## config.mk

```make
export PLATFORM = asap7
export DESIGN_NAME = programmer_master
export DESIGN_NICKNAME = d
export VERILOG_FILES = /design/src/rtl/programmer_master.sv
export SDC_FILE = /design/constraint.sdc
export NUM_CORES = 1
export LEC_CHECK = 0
export BUFFER_PORTS_ARGS = -buffer_cell BUFx2_ASAP7_75t_R
export CORE_AREA = 0.5 0.5 12.8 13
export CORNER = WC
export DETAILED_ROUTE_END_ITERATION = 10
export DIE_AREA = 0 0 13.3 13.5
export HOLD_SLACK_MARGIN = 8.0
export PLACE_DENSITY = 0.68
export SYNTH_ARGS = -nofsm -noshare
export SYNTH_HDL_FRONTEND = slang
export SYNTH_SLANG_ARGS = --single-unit
export TNS_END_PERCENT = 5
```

## constraint.sdc

```tcl
# times in ps, capacitances in fF
create_clock -name clk -period 564 [get_ports clk]
set_clock_uncertainty 10 [all_clocks]
set_input_delay 56.4 -clock clk [delete_from_list [all_inputs] [get_ports clk]]
set_output_delay 56.4 -clock clk [all_outputs]
set_load 2 [all_outputs]
```

## src/rtl/programmer_master.sv

```systemverilog
// programmer_master: SPI mode-0 master that shifts one NUM_BITS configuration word out LSB first.
// Latency: CS falls one cycle after an accepted start; CS stays low CS_SETUP+(2*NUM_BITS-1)*CLK_DIV+CS_HOLD cycles.
// Backpressure: start is honoured only while busy=0; a start during a frame is dropped, not queued.
// Ports: clk/reset (async, active low), start + data_in (frame request), busy/done (status),
//        SCLK/SDI/CS (SPI pins to the programmer slave). Every output comes straight from a flop.
module programmer_master #(
  parameter int NUM_BITS = 59,
  parameter int CLK_DIV  = 2,
  parameter int CS_SETUP = 2,
  parameter int CS_HOLD  = 2,
  parameter int CS_IDLE  = 2
) (
  input  logic                clk,
  input  logic                reset,
  input  logic                start,
  input  logic [NUM_BITS-1:0] data_in,
  output logic                busy,
  output logic                done,
  output logic                SCLK,
  output logic                SDI,
  output logic                CS
);

  // One shared phase counter serves every timed state, so size it for the longest phase.
  localparam int MAX_AB  = (CLK_DIV > CS_SETUP) ? CLK_DIV : CS_SETUP;
  localparam int MAX_CD  = (CS_HOLD > CS_IDLE) ? CS_HOLD : CS_IDLE;
  localparam int CNT_MAX = (MAX_AB > MAX_CD) ? MAX_AB : MAX_CD;
  localparam int CNT_W   = (CNT_MAX > 1) ? $clog2(CNT_MAX) : 1;
  localparam int BIT_W   = $clog2(NUM_BITS + 1);

  localparam logic [CNT_W-1:0] SETUP_LAST = CNT_W'(CS_SETUP - 1);
  localparam logic [CNT_W-1:0] DIV_LAST   = CNT_W'(CLK_DIV - 1);
  localparam logic [CNT_W-1:0] HOLD_LAST  = CNT_W'(CS_HOLD - 1);
  localparam logic [CNT_W-1:0] IDLE_LAST  = CNT_W'(CS_IDLE - 1);
  localparam logic [BIT_W-1:0] BITS_ALL   = BIT_W'(NUM_BITS);

  typedef enum logic [2:0] {
    IDLE  = 3'd0,
    SETUP = 3'd1,
    HIGH  = 3'd2,
    LOW   = 3'd3,
    HOLD  = 3'd4,
    GAP   = 3'd5
  } state_t;

  state_t              state;
  logic [NUM_BITS-1:0] shreg;
  logic [CNT_W-1:0]    cnt;
  logic [BIT_W-1:0]    bit_cnt;

  always_ff @(posedge clk or negedge reset) begin
    if (!reset) begin
      state   <= IDLE;
      CS      <= 1'b1;
      SCLK    <= 1'b0;
      SDI     <= 1'b0;
      busy    <= 1'b0;
      done    <= 1'b0;
      shreg   <= '0;
      cnt     <= '0;
      bit_cnt <= '0;
    end else begin
      done <= 1'b0;
      case (state)
        IDLE: begin
          if (start) begin
            shreg   <= data_in;
            SDI     <= data_in[0];
            CS      <= 1'b0;
            busy    <= 1'b1;
            cnt     <= '0;
            bit_cnt <= '0;
            state   <= SETUP;
          end
        end

        SETUP: begin
          if (cnt == SETUP_LAST) begin
            cnt     <= '0;
            SCLK    <= 1'b1;
            bit_cnt <= bit_cnt + BIT_W'(1);
            state   <= HIGH;
          end else begin
            cnt <= cnt + CNT_W'(1);
          end
        end

        HIGH: begin
          if (cnt == DIV_LAST) begin
            cnt  <= '0;
            SCLK <= 1'b0;
            if (bit_cnt < BITS_ALL) begin
              // shreg[1] is the bit that sits in shreg[0] after this shift. Rotating
              // rather than zero-filling is harmless: the top bits are never sent.
              SDI   <= shreg[1];
              shreg <= {shreg[0], shreg[NUM_BITS-1:1]};
              state <= LOW;
            end else begin
              // Last bit stays on SDI through the hold time.
              state <= HOLD;
            end
          end else begin
            cnt <= cnt + CNT_W'(1);
          end
        end

        LOW: begin
          if (cnt == DIV_LAST) begin
            cnt     <= '0;
            SCLK    <= 1'b1;
            bit_cnt <= bit_cnt + BIT_W'(1);
            state   <= HIGH;
          end else begin
            cnt <= cnt + CNT_W'(1);
          end
        end

        HOLD: begin
          if (cnt == HOLD_LAST) begin
            cnt   <= '0;
            CS    <= 1'b1;
            SDI   <= 1'b0;
            done  <= 1'b1;
            state <= GAP;
          end else begin
            cnt <= cnt + CNT_W'(1);
          end
        end

        GAP: begin
          // CS is then high for CS_IDLE+1 cycles before the next frame can pull it low.
          if (cnt == IDLE_LAST) begin
            cnt   <= '0;
            busy  <= 1'b0;
            state <= IDLE;
          end else begin
            cnt <= cnt + CNT_W'(1);
          end
        end

        default: begin
          state <= IDLE;
        end
      endcase
    end
  end

endmodule
```

Yosys cells after proc, flatten, opt, wreduce, memory -nomap -nowiden
Cells that the tools add are included.

word-level totals
  register bits = 74
  bits in latches = 0
  RAM bits = 0
  memory bits (read-only) = 0
  input bits = 62
  output and inout bits = 5
  word-level logic and storage cells = 70
  memories kept = 0

cells by class
  add/sub/neg operators = 2
  multipliers = 0
  div/mod/pow operators = 0
  magnitude comparators = 1
  eq/ne operators = 11
  shift operators = 0
  mux-type cells = 29
  bitwise operators = 0
  reduce and logical (&&, ||, !) cells = 18

operators by type and width
  kind                                                count
  2-to-1 mux 59 bit                                   3
  one-hot mux 59 bit (2 select lines)                 1
  2-to-1 mux 3 bit                                    6
  one-hot mux 3 bit (5 select lines)                  1
  2-to-1 mux 6 bit                                    2
  one-hot mux 6 bit (2 select lines)                  1
  AND reduction 3 bit                                 4
  nonzero test 2 bit                                  6
  2-to-1 mux 1 bit                                    10
  != test 2 bit (second input constant)               5
  AND reduction 5 bit                                 2
  one-hot mux 1 bit (2 select lines)                  4
  adder 6 x 1 -> 6 bit (second input constant)        1
  == test 3 x 2 -> 1 bit (second input constant)      2
  == test 3 bit (second input constant)               2
  less-than comparator 6 bit (second input constant)  1
  OR reduction 5 bit                                  1
  AND reduction 4 bit                                 1
  == test 3 x 1 -> 1 bit (second input constant)      1
  logical NOT 3 bit                                   1
  one-hot mux 1 bit (3 select lines)                  1
  nonzero test 3 bit                                  1
  != test 2 x 1 -> 1 bit (second input constant)      1
  AND reduction 2 bit                                 1
  2 further kinds                                     2

Depth between registers and ports, before layout
Gate-level depths: netlist (run 1).

  depth after elaboration = 4
  gate-level depth with buffers = 9
  mapped depth without buffers = 4

Worst setup path before layout (run 1)
No wires, ideal clock.

  path type = register to register
  from = reg bit_cnt[0]
  to = reg shreg[40]
  setup time = 36.5 ps
  arrival = 359.6 ps
  data required time = 517.5 ps
  setup slack = 157.8 ps
  stages on the path, launching flop included = 9
  buffers on the path = 4
  clock period less this slack = 406.2 ps
  cell sequence = DFFASRHQNx1 > OAI21x1 > AND3x1 > BUFx2 > OAI21x1 > BUFx3 > BUFx12f > BUFx12f > AOI21x1

between the ends
  cells in the longest elaborated chain, start to end = 3

ends and longest elaborated chain
  what                           line  source
  from (decl)                    49    logic [BIT_W-1:0] bit_cnt;
  from (signal assigned)         81    bit_cnt <= bit_cnt + BIT_W'(1);
  from (signal assigned)         111   bit_cnt <= bit_cnt + BIT_W'(1);
  less-than comparator 6 bit     92    if (bit_cnt < BITS_ALL) begin
  != test 2 bit (no line)        --
  AND reduction 4 bit (no line)  --
  to (signal assigned)           67    shreg <= data_in;
  to (signal assigned)           96    shreg <= {shreg[0], shreg[NUM_BITS-1:1]};
  to (decl)                      47    logic [NUM_BITS-1:0] shreg;

Every way passes these cells.
A chain may end at the register's enable or synchronous reset.

Worst setup path after layout (run 1)
  from = reg state[0]
  to = reg bit_cnt[4]

between the ends
  cells in the longest elaborated chain, start to end = 4
  elaborated cells on any way between the ends = 9
  those cells by class = 4 x eq/ne; 1 x mux; 4 x reduce/logical

ends and longest elaborated chain
  what                                                                           line  source
  from (decl)                                                                    46    state_t state;
  from (signal assigned)                                                         53    state <= IDLE;
  from (signal assigned)                                                         73    state <= SETUP;
  from (signal assigned)                                                         82    state <= HIGH;
  == test 3 x 2 -> 1 bit / == test 3 x 1 -> 1 bit (equally long branches)        64    case (state)
  OR reduction 2 bit (no line)                                                   --
  != test 2 x 1 -> 1 bit (no line) / nonzero test 2 bit (equally long branches)  --
  AND reduction 3 bit (no line)                                                  --

Parallel ways exist; a longest one is shown, timed or not.

==> metrics.md, run 1 <==
| Metric | Value |
|---|---|
| Total number of yosys warnings | 1 |
| Synthesized instance count | 492 |
| Total power consumption of the routed design | 0.7779 mW |
| CTS tree | done |
| Worst hold start | data_in[0] |
| Wire length on M4 | between 100 and 150 microns |
| Total power per unit cell area | 9676 nW/um^2 |
| CTS root buffer | BUFx4 |
| Amount of wire on M3 after detailed routing | between 700 and 800 microns |
| P_leak | 734.1 nW |
| Cells along the critical path | NAND2x1 > BUFx3 > AND4x1 > AO21x1 |
| Final core utilization | 52.81% |
| Startpoint of the worst setup timing path | state[0] |
| Chip width | 13.30 microns |
| Maximum resistive drop on vdd | 0.002676 V |
| Count of nets left with antenna violations after detail routing | 0 |
| Global-route usage over all layers | 9.711% |
| Ratio of cells with drive above 1 in the final layout | 42.45% |
| Avg Vias per Cell | 6.949 |
| Clock insertion delay at the later pin of the skew report | 93 ps |
| Via count of the first global-routing pass | 5073 |
| Slowest-stage cell, CP | DFFASRHQNx1 |
| Fmax | between 2000 and 2500 MHz |
| Relative slew margins | a little over a fifth |
| Category of cells accounting for the largest share of critical-path delay | simple AND/OR/NAND/NOR gates |
| Resized cells post-CTS | 0 |
| Arr. time, crit path | 542 ps |
| Total length of routed wires | 1363 microns |
| Largest cells by area after synthesis | DFFASRHQNx1, AOI21x1, OA211x2 |
| Initial detailed-routing violation count | between 150 and 200 |
| Critical Path Max Stage Delay | about 150 ps |
| Congestion Overflow GR | 0 |
| Most used standard cell by instance count after synthesis | DFFASRHQNx1 |
| Clock tree buffer depth | 2 |
| Total Nets Final | 726 |
| Number of clock sinks | 74 |
| Core box area | 152.2 sq um |
| Transition time at the pin with the least slew margin | 251.3 ps |
| Initial core utilization | 43.78% |
| Ratio of final minimum period to clock period | 86.34% |
| Full die area | 179.6 sq um |
| Number of I/O pins | 67 |
| Maximum number of pins on one net before global-route repair | 64 |
| Clock period minus final worst setup slack | 487.0 ps |
| Cell types with the highest counts after synthesis | DFFASRHQNx1, INVx1 |
| Sort of element at the end of the critical path | flip-flop |
| Placer Congestion | 0.5176 |
| Maximum net fanout on the critical path | 33 |
| Placement-stage cell area | between 70 and 80 sq um |
| Status | completed |
| Startpoint of the most critical register-to-register path | state[0] |
| PortBufs | 66 |
| Async S/R FF share, synth | 100.0% |
| Top FF cell, synth | DFFASRHQNx1 |
| Final slew viol count | 0 |
| Count of unique library cells instantiated by Yosys | 29 |
| Hold Violations, Final | 0 |
| Clock-pin slew on the worst setup and hold paths | 35 ps |
| Final count of negative-setup-slack endpoints | 0 |
| Post-synthesis sequential area ratio | 42.09% |
| Most area-hungry cell type in the Yosys netlist | DFFASRHQNx1 |
| Post-Synthesis Cell Area | 66.65 sq um |
| Worst Path Required | between 600 and 700 ps |
| Via total after detailed routing | 5288 |
| Fill count | 816 |
| Layout overhead on the synthesized area | 20.63% |
| TritonCTS Buffers | 9 |
| Crit Path Category | flip-flop to flip-flop |
| Diodes inserted | 0 |
| Count of buffer and inverter cells on the critical path | 1 |
| Count of hold buffers inserted by post-cts repair | 57 |
| Post-Route Setup TNS | 0 ps |
| M2 WL | roughly 510 microns |
| Final instance area | around 80 sq um |
| Tightest Hold Check Type | input port to flip-flop |
| Startpoint types | flip-flop |
| Clock H-tree levels | 3 |
| Average routed wire per standard cell | ~1.8 microns |
| Post CTS Setup Buffer Count | 0 |
| # Max-Cap Violations | 0 |
| Portion of synthesized cell area occupied by the leading cell type | 42.09% |
| Mean cell area of the mapped netlist | 0.1355 sq um |
| HPWL after detailed placement | 847.3 microns |
| Row Count | 46 |
| DRC Markers | 0 |
| Setup repair after global routing missed its margin | no |
| FF+latch count, synth | between 70 and 80 |
| DR pass1 iterations | 3 |
| Die Y | 13.50 microns |
| First-pass GRT wire length | 2286 microns |
==> kinds of logic after synthesis <==
group | share of synthesized area (%)
flops | 42.09
compound gates | 34.28
buf+inv | 11.24
xor+xnor | 0.4813
simple gates | 11.84
other cells | 0.06563
==> layout by cell type (no fill, tap or decap), types with 2 or more instances in the layout <==
cell type      n
AND2x2         3
AND3x1         5
AND4x1         3
AO21x1        13
AOI21x1       59
BUFx10         2
BUFx2        132
BUFx3          5
BUFx4          9
BUFx5          4
DFFASRHQNx1   74
INVx1         71
INVx3          2
NAND2x1        7
NOR2x1         7
OA211x2       59
OA21x2        59
OAI21x1        6
OAI22x1        3
OR3x1         59
TIEHIx1       74
XOR2x2         2
==> through the flow <==
| step | hold WS [ps] | instances | setup slack, ps |
|---|---|---|---|
| 2_1_floorplan | 3.558 | 565 | 157.8 |
| 3_3_place_gp | 72.64 | 688 | 99.04 |
| 3_5_place_dp | 73.09 | 688 | 91.14 |
| 4_1_cts | 18.52 | 761 | 87.40 |
| 5_1_grt | 17.08 | 761 | 66.30 |
| 6_report | 19.72 | 761 | 77.05 |
==> report_power, final <==
| part | internal [mW] | switching (mW) | leakage, nW | total [mW] |
|---|---|---|---|---|
| clock | 0.0419 | 0.0432 | 31.1 | 0.0851 |
| combinational | 0.235 | 0.209 | 512 | 0.445 |
| sequential | 0.214 | 0.0342 | 191 | 0.248 |
| total | 0.491 | 0.286 | 734 | 0.778 |
==> layout make-up <==
type / count / area, sq um / area share, %
Sequential cell: 74 / 28.05 / 34.89
Clock buffer: 13 / 1.575 / 1.959
Tap cell: 92 / 2.683 / 3.337
Tie cell: 74 / 3.237 / 4.026
Inverter: 71 / 3.106 / 3.863
Clock inverter: 3 / 0.2333 / 0.2902
Multi-Input combinational cell: 294 / 31.06 / 38.63
Timing Repair Buffer: 140 / 10.45 / 13.00
==> per-layer routing <==
layer  global-route usage (%)  vias up  share of wire, %
M1                          -     1973                 -
M2                      22.39     2913                38
M3                      20.19      348                52
M4                      1.991       54               8.4
M5                      2.762        0               2.3
M6                          0        0                 0
M7                          0        -                 0
==> flip-flops by register name, indices dropped and copies added, names as in the netlist <==
name     count
shreg       59
bit_cnt      6
state        3
CS           1
SCLK         1
SDI          1
busy         1
cnt          1
done         1
==> worst paths after layout <==
kind | endpoint | slack [ps] | cells past startpoint
max | bit_cnt[4] | 77 | 4
min in group asynchronous | shreg[41] | 21 | 2
max in group asynchronous | SDI | 350 | 3
max reg2reg | bit_cnt[4] | 77 | 4
min reg2reg | shreg[0] | 73 | 1
min | shreg[0] | 20 | 4
==> worst min-delay path, stage by stage <==
cell	delay [ps]
BUFx2	23
BUFx2	30
AOI22x1	22
OAI22x1	15
Power figures use the tool's default switching activity.
==> run 2: changes to the inputs <==
--- a/config.mk
+++ b/config.mk
@@ -8,6 +8,7 @@
 export BUFFER_PORTS_ARGS = -buffer_cell BUFx2_ASAP7_75t_R
 export CORE_AREA = 0.5 0.5 12.8 13
 export CORNER = WC
+export CTS_BUF_LIST = BUFx4_ASAP7_75t_R
 export DETAILED_ROUTE_END_ITERATION = 10
 export DIE_AREA = 0 0 13.3 13.5
 export HOLD_SLACK_MARGIN = 8.0
==> run 2 against run 1 <==
Compared with the run above:
- die area did not move
- non-clock buffer count did not move
- sequential cell count did not move
- count of clock-buffer cells in the layout fell by 3
- sequential power barely moved
- core utilization fell by 0.25 points
- register-to-register slack improved by 2 ps
- cell count did not move
- critical endpoint unchanged
==> metrics.md, run 2 (synthesized netlist as in run 1, its figures left out) <==
| Metric | Value |
|---|---|
| Status | completed (unchanged) |
| # Max-Cap Violations | 0 (unchanged) |
| Post CTS Setup Buffer Count | 0 (unchanged) |
| Number of placed instances, taps included | 688 (unchanged) |
| Layout overhead on the synthesized area | 20.06% (was 20.63%) |
| CTS root buffer | BUFx4 (unchanged) |
| Number of flip-flops in the largest register | 59 (unchanged) |
| Leading registers by flop count | shreg (59), bit_cnt (6), state (3) (unchanged) |
| M4 usage in global routing | 1.991% (unchanged) |
| Setup Slack @ Placement | 91.14 ps (unchanged) |
| Worst Path Required | 619 ps (about the same) |
| Maximum resistive drop on vdd | 0.002785 V (was 0.002676 V) |
| HPWL after detailed placement | 847.3 microns (unchanged) |
| Congestion Overflow GR | 0 (unchanged) |
| Crit Path Category | flip-flop to flip-flop (unchanged) |
| Resized cells post-CTS | 0 (unchanged) |
| Clock period minus final worst setup slack | 485.2 ps (was 487.0 ps) |
| Count of non-filler cells in the finished layout | 761 (unchanged) |
| Via count of the first global-routing pass | 5068 (was 5073) |
| Initial core utilization | 43.78% (unchanged) |
| CTS tree | done (unchanged) |
| Final count of negative-setup-slack endpoints | 0 (unchanged) |
| Fmax | 2061 MHz (was 2054 MHz) |
| Tightest Hold Check Type | input port to flip-flop (unchanged) |
| Clock insertion delay at the later pin of the skew report | 93 ps (about the same) |
| Hold Slack | 19.46 ps (was 19.72 ps) |
| M3 Resource Use GR | 20.21% (was 20.19%) |
| Post-Route Setup TNS | 0 ps (unchanged) |
| Total Nets Final | 726 (unchanged) |
| Sort of element at the end of the critical path | flip-flop (unchanged) |
| DRC Markers | 0 (unchanged) |
| Transition time at the pin with the least slew margin | 249.6 ps (was 251.3 ps) |
| Row Count | 46 (unchanged) |
| Register bank with the most flops | shreg (unchanged) |
| Full die area | 179.6 sq um (unchanged) |
| Ratio of final minimum period to clock period | 86.02% (was 86.34%) |
| Maximum net fanout on the critical path | 33 (unchanged) |
| Number of I/O pins | 67 (unchanged) |
| Relative slew margins | 22.00% (was 21.48%) |
| Worst setup slack after layout | 78.83 ps (was 77.05 ps) |
| First-pass GRT wire length | 2285 microns (was 2286 microns) |
| PortBufs | 66 (unchanged) |
| Most common library cell in the layout ignoring fill and taps | BUFx2 (unchanged) |
| Initial detailed-routing violation count | 195 (was 173) |
| Clock H-tree levels | 3 (unchanged) |
| Count of nets left with antenna violations after detail routing | 0 (unchanged) |
| Final slew viol count | 0 (unchanged) |
| Placement-stage cell area | 74.43 sq um (unchanged) |
| Global-route track usage on M2 | 22.28% (was 22.39%) |
| Via total after detailed routing | 5292 (was 5288) |
| Number of clock sinks | 74 (unchanged) |
| Slowest-stage cell, CP | DFFASRHQNx1 (unchanged) |
| Average routed wire per standard cell | 1.788 microns (was 1.791 microns) |
| Cells along the critical path | NAND2x1 > BUFx3 > AND4x1 > AO21x1 (unchanged) |
| Setup repair after global routing missed its margin | no (unchanged) |
| Arr. time, crit path | 540 ps (was 542 ps) |
| Clock tree buffer depth | 2 (unchanged) |
| TritonCTS Buffers | 9 (unchanged) |
| Count of buffer and inverter cells on the critical path | 1 (unchanged) |
| Avg Vias per Cell | 6.954 (was 6.949) |
| P_leak | 725.1 nW (was 734.1 nW) |
| Final instance area | 80.02 sq um (was 80.39 sq um) |
| Count of hold buffers inserted by post-cts repair | 57 (unchanged) |
| Die Y | 13.50 microns (unchanged) |
| Diodes inserted | 0 (unchanged) |
| Core box area | 152.2 sq um (unchanged) |
| Critical Path Max Stage Delay | 152 ps (about the same) |
| Global-route usage over all layers | 9.707% (was 9.711%) |
| Category of cells accounting for the largest share of critical-path delay | simple AND/OR/NAND/NOR gates (unchanged) |
| Hold Violations, Final | 0 (unchanged) |
| Startpoint types | flip-flop (unchanged) |
| Leading cell types in the layout, fill and taps excluded | BUFx2, DFFASRHQNx1, TIEHIx1, INVx1 (unchanged) |
| Clock-pin slew on the worst setup and hold paths | 35 ps (about the same) |
| Ratio of cells with drive above 1 in the final layout | 42.45% (unchanged) |
| Layer with the highest usage after global routing | M2 (unchanged) |
| Total power per unit cell area | 9546 nW/um^2 (was 9676 nW/um^2) |
| Maximum number of pins on one net before global-route repair | 64 (unchanged) |
| Placer Congestion | 0.5176 (unchanged) |
| DR pass1 iterations | 3 (unchanged) |
| Chip width | 13.30 microns (unchanged) |
| Total length of routed wires | 1361 microns (was 1363 microns) |
[run 2: report_power, final]
part           leakage [nW]  internal [mW]  switching (mW)
Combinational           512          0.235           0.209
Clock                  22.2         0.0279          0.0436
Sequential              191          0.214          0.0341
Total                   725          0.477           0.286
[run 2: cell type report]
type,instances,area (sq um)
timing repair buffer,140,10.45
clock buffer,10,1.021
clock inverter,6,0.4082
tap,92,2.683
inverter,71,3.106
tie,74,3.237
multi-input combinational,294,31.06
fill,814,72.23
sequential,74,28.05
[run 2: metrics by stage]
stage                     utilization, %  total power [mW]
after global routing               52.56            0.7938
after floorplan                        -            0.6643
after CTS                          52.56            0.7654
final                              52.56            0.7638
after detailed placement           48.89            0.6898
after global placement             48.89            0.6830
[run 2: worst register-to-register path, delay by kind of cell (launching register included)]
kind,cells,stage delay (ps)
AOI/OAI and AO/OA,1,25
DFF,1,152
buffers and inverters,1,95
and+or+nand+nor,2,176
[run 2: worst paths after layout]
path	start	endpoint	slack, ps	cells after the start
worst max-delay path	state[0]	bit_cnt[4]	79	4
worst min-delay path	data_in[0]	shreg[0]	19	4
worst max register to register	state[0]	bit_cnt[4]	79	4
worst min register to register	shreg[0]	shreg[0]	73	1
max in group asynchronous	reset	shreg[0]	352	3
min in group asynchronous	reset	shreg[41]	20	2
[run 2: per-layer routing]
metal  wire, microns  vias to the layer above  part of all wire, %
M5                33                        0                  2.4
M7                 0                        -                    0
M4               115                       55                  8.4
M2               507                     2918                   37
M3               704                      346                   52
M6                 0                        0                    0
M1                 -                     1973                    -
==> run 3: changes to the inputs <==
--- a/config.mk
+++ b/config.mk
@@ -13,6 +13,7 @@
 export DIE_AREA = 0 0 13.3 13.5
 export HOLD_SLACK_MARGIN = 8.0
 export PLACE_DENSITY = 0.68
+export REMOVE_ABC_BUFFERS = 1
 export SYNTH_ARGS = -nofsm -noshare
 export SYNTH_HDL_FRONTEND = slang
 export SYNTH_SLANG_ARGS = --single-unit
==> run 3 against run 2 <==
Compared with the run above:
- combinational power hardly changed
- design area is 0.13% higher
- worst hold slack worse by 7.2 ps
- fmax is 0.10% higher
- critical path depth is 1 higher
- largest power group unchanged
- power hardly changed
- core utilization is 0.067 points higher
- global-route usage hardly changed
- sequential power hardly changed
- sequential share of layout area hardly changed
==> metrics.md, run 3 (synthesized netlist as in run 1, its figures left out) <==
| Metric | Value |
|---|---|
| Global-route usage over all layers | 9.658% (was 9.707%) |
| Fmax | 2063 MHz (was 2061 MHz) |
| Clock H-tree levels | 3 (unchanged) |
| Worst Path Required | 612 ps (was 619 ps) |
| Post-Route Setup TNS | 0 ps (unchanged) |
| Count of nets left with antenna violations after detail routing | 0 (unchanged) |
| Reg-to-reg critical path endpoint | shreg[31] (was bit_cnt[4]) |
| Path depth of the worst reg2reg path | 5 (was 4) |
| HPWL after detailed placement | 821.5 microns (was 847.3 microns) |
| Layout overhead on the synthesized area | 20.21% (was 20.06%) |
| Chip width | 13.30 microns (unchanged) |
| Cells along the critical path | NAND2x2 > OR3x1 > BUFx2 > OA211x2 > AOI21x1 (was NAND2x1 > BUFx3 > AND4x1 > AO21x1) |
| Number of cells traversed by the worst hold path | 4 (unchanged) |
| Number of placed instances, taps included | 689 (was 688) |
| Leading cell types in the layout, fill and taps excluded | BUFx2, DFFASRHQNx1, TIEHIx1, INVx1 (unchanged) |
| Via count of the first global-routing pass | 4964 (was 5068) |
| Die Y | 13.50 microns (unchanged) |
| Critical Path Max Stage Delay | 148 ps (was 152 ps) |
| Via total after detailed routing | 5332 (was 5292) |
| Diodes inserted | 0 (unchanged) |
| Placer Congestion | 0.5328 (was 0.5176) |
| Final slew viol count | 0 (unchanged) |
| Fill count | 829 (was 814) |
| Hold Slack | 12.29 ps (was 19.46 ps) |
| Number of flip-flops in the largest register | 59 (unchanged) |
| Tightest Hold Check Type | input port to flip-flop (unchanged) |
| Leading registers by flop count | shreg (59), bit_cnt (6), state (3) (unchanged) |
| First-pass GRT wire length | 2250 microns (was 2285 microns) |
| Multi-input combinational cell area | 31.06 sq um (unchanged) |
| Initial core utilization | 43.78% (unchanged) |
| Post CTS Setup Buffer Count | 0 (unchanged) |
| Most common library cell in the layout ignoring fill and taps | BUFx2 (unchanged) |
| Final core utilization | 52.62% (was 52.56%) |
| M4 usage in global routing | 2.345% (was 1.991%) |
| Count of non-filler cells in the finished layout | 764 (was 761) |
| Total Nets Final | 729 (was 726) |
| PortBufs | 66 (unchanged) |
| Total length of routed wires | 1355 microns (was 1361 microns) |
| Avg Vias per Cell | 6.979 (was 6.954) |
| M3 Resource Use GR | 19.59% (was 20.21%) |
| Core box area | 152.2 sq um (unchanged) |
| Average routed wire per standard cell | 1.774 microns (was 1.788 microns) |
| Startpoint types | flip-flop (unchanged) |
| Congestion Overflow GR | 0 (unchanged) |
| Clock-pin slew on the worst setup and hold paths | 37 ps (was 35 ps) |
| Crit Path Category | flip-flop to flip-flop (unchanged) |
| Worst hold start | data_in[57] (was data_in[0]) |
| Setup Slack @ Placement | 89.12 ps (was 91.14 ps) |
| Hold Violations, Final | 0 (unchanged) |
| Startpoint of the most critical register-to-register path | state[0] (unchanged) |
| Clock tree buffer depth | 2 (unchanged) |
| CTS root buffer | BUFx4 (unchanged) |
| Number of clock sinks | 74 (unchanged) |
| Register bank with the most flops | shreg (unchanged) |
| Relative slew margins | 20.66% (was 22.00%) |
| Global-route track usage on M2 | 22.45% (was 22.28%) |
| Clock insertion delay at the later pin of the skew report | 94 ps (was 93 ps) |
| TritonCTS Buffers | 9 (unchanged) |
| Row Count | 46 (unchanged) |
| Sort of element at the end of the critical path | flip-flop (unchanged) |
| Total power per unit cell area | 9526 nW/um^2 (was 9546 nW/um^2) |
| WHS Endpoint | shreg[57] (was shreg[0]) |
| Worst setup slack after layout | 79.33 ps (was 78.83 ps) |
| Setup repair after global routing missed its margin | no (unchanged) |
| Arr. time, crit path | 533 ps (was 540 ps) |
| Initial detailed-routing violation count | 69 (was 195) |
| Layer with the highest usage after global routing | M2 (unchanged) |
| Transition time at the pin with the least slew margin | 253.9 ps (was 249.6 ps) |
| Maximum number of pins on one net before global-route repair | 65 (was 64) |
| Setup slack of the most critical reg-to-reg path | 79 ps (about the same) |
| Maximum resistive drop on vdd | 0.003043 V (was 0.002785 V) |
| Clock period minus final worst setup slack | 484.7 ps (was 485.2 ps) |
| Status | completed (unchanged) |
| Maximum net fanout on the critical path | 30 (was 33) |
| Area occupied by registers | 28.05 sq um (unchanged) |
| Ratio of final minimum period to clock period | 85.93% (was 86.02%) |
| Slowest-stage cell, CP | DFFASRHQNx1 (unchanged) |
| Ratio of cells with drive above 1 in the final layout | 42.71% (was 42.45%) |
| Number of I/O pins | 67 (unchanged) |
| # Max-Cap Violations | 0 (unchanged) |
| DR pass1 iterations | 4 (was 3) |
| P_leak | 722.9 nW (was 725.1 nW) |
| DRC Markers | 0 (unchanged) |
| Final count of negative-setup-slack endpoints | 0 (unchanged) |
| Resized cells post-CTS | 0 (unchanged) |
| CTS tree | done (unchanged) |
| Full die area | 179.6 sq um (unchanged) |
-- run 3: cell types whose count changed in the layout (fill, tap and decap cells not counted), sizes merged --
| cell | previous run | this run |
|---|---|---|
| BUF | 150 | 152 |
| INV | 77 | 78 |
-- run 3: worst max-delay path by stage --
stage / start / to
2_1_floorplan: state[1] / shreg[50]
3_3_place_gp: state[0] / shreg[52]
3_5_place_dp: state[0] / shreg[51]
4_1_cts: state[0] / shreg[52]
5_1_grt: state[0] / shreg[52]
6_report: state[0] / shreg[31]
-- run 3: layout make-up --
type                       count  share of cell area (%)
tap                           92                   3.348
clock buffer                   9                   1.146
inverter                      71                   3.876
sequential                    74                   35.01
clock inverter                 7                  0.5641
multi-input combinational    294                   38.76
tie                           74                   4.040
timing repair buffer         143                   13.25
-- run 3: what timing repair did --
action	4_1_cts	5_1_grt
endpoints found under the setup margin	0	0
endpoints found under the hold margin	92	0
hold buffers	59	0
-- run 3: through the flow --
step / instance area (sq um) / power [mW]
final: 80.12 / 0.7632
after global placement: 74.45 / 0.6818
after floorplan: 65.45 / 0.6396
after global routing: 80.12 / 0.7920
after detailed placement: 74.45 / 0.6887
after CTS: 80.12 / 0.7624
-- run 3: layer usage --
layer	wire, microns	vias up	share of wire [%]
M2	503	2933	37
M6	0	0	0
M1	-	1979	-
M7	0	-	0
M3	687	372	51
M5	32	0	2.4
M4	133	48	9.8
-- run 3: power breakdown --
part	leakage, nW	internal, mW	switching (mW)
Combinational	511	0.236	0.208
Sequential	191	0.214	0.0341
Clock	20.9	0.0257	0.0446
Total	723	0.475	0.287
-- run 3: worst max-delay path, delay by kind of cell (launching register included) --
| kind | cells | cell delay (ps) |
|---|---|---|
| AO/OA/AOI/OAI | 2 | 98 |
| buffers and inverters | 1 | 88 |
| flip-flops | 1 | 148 |
| AND/OR/NAND/NOR | 2 | 99 |
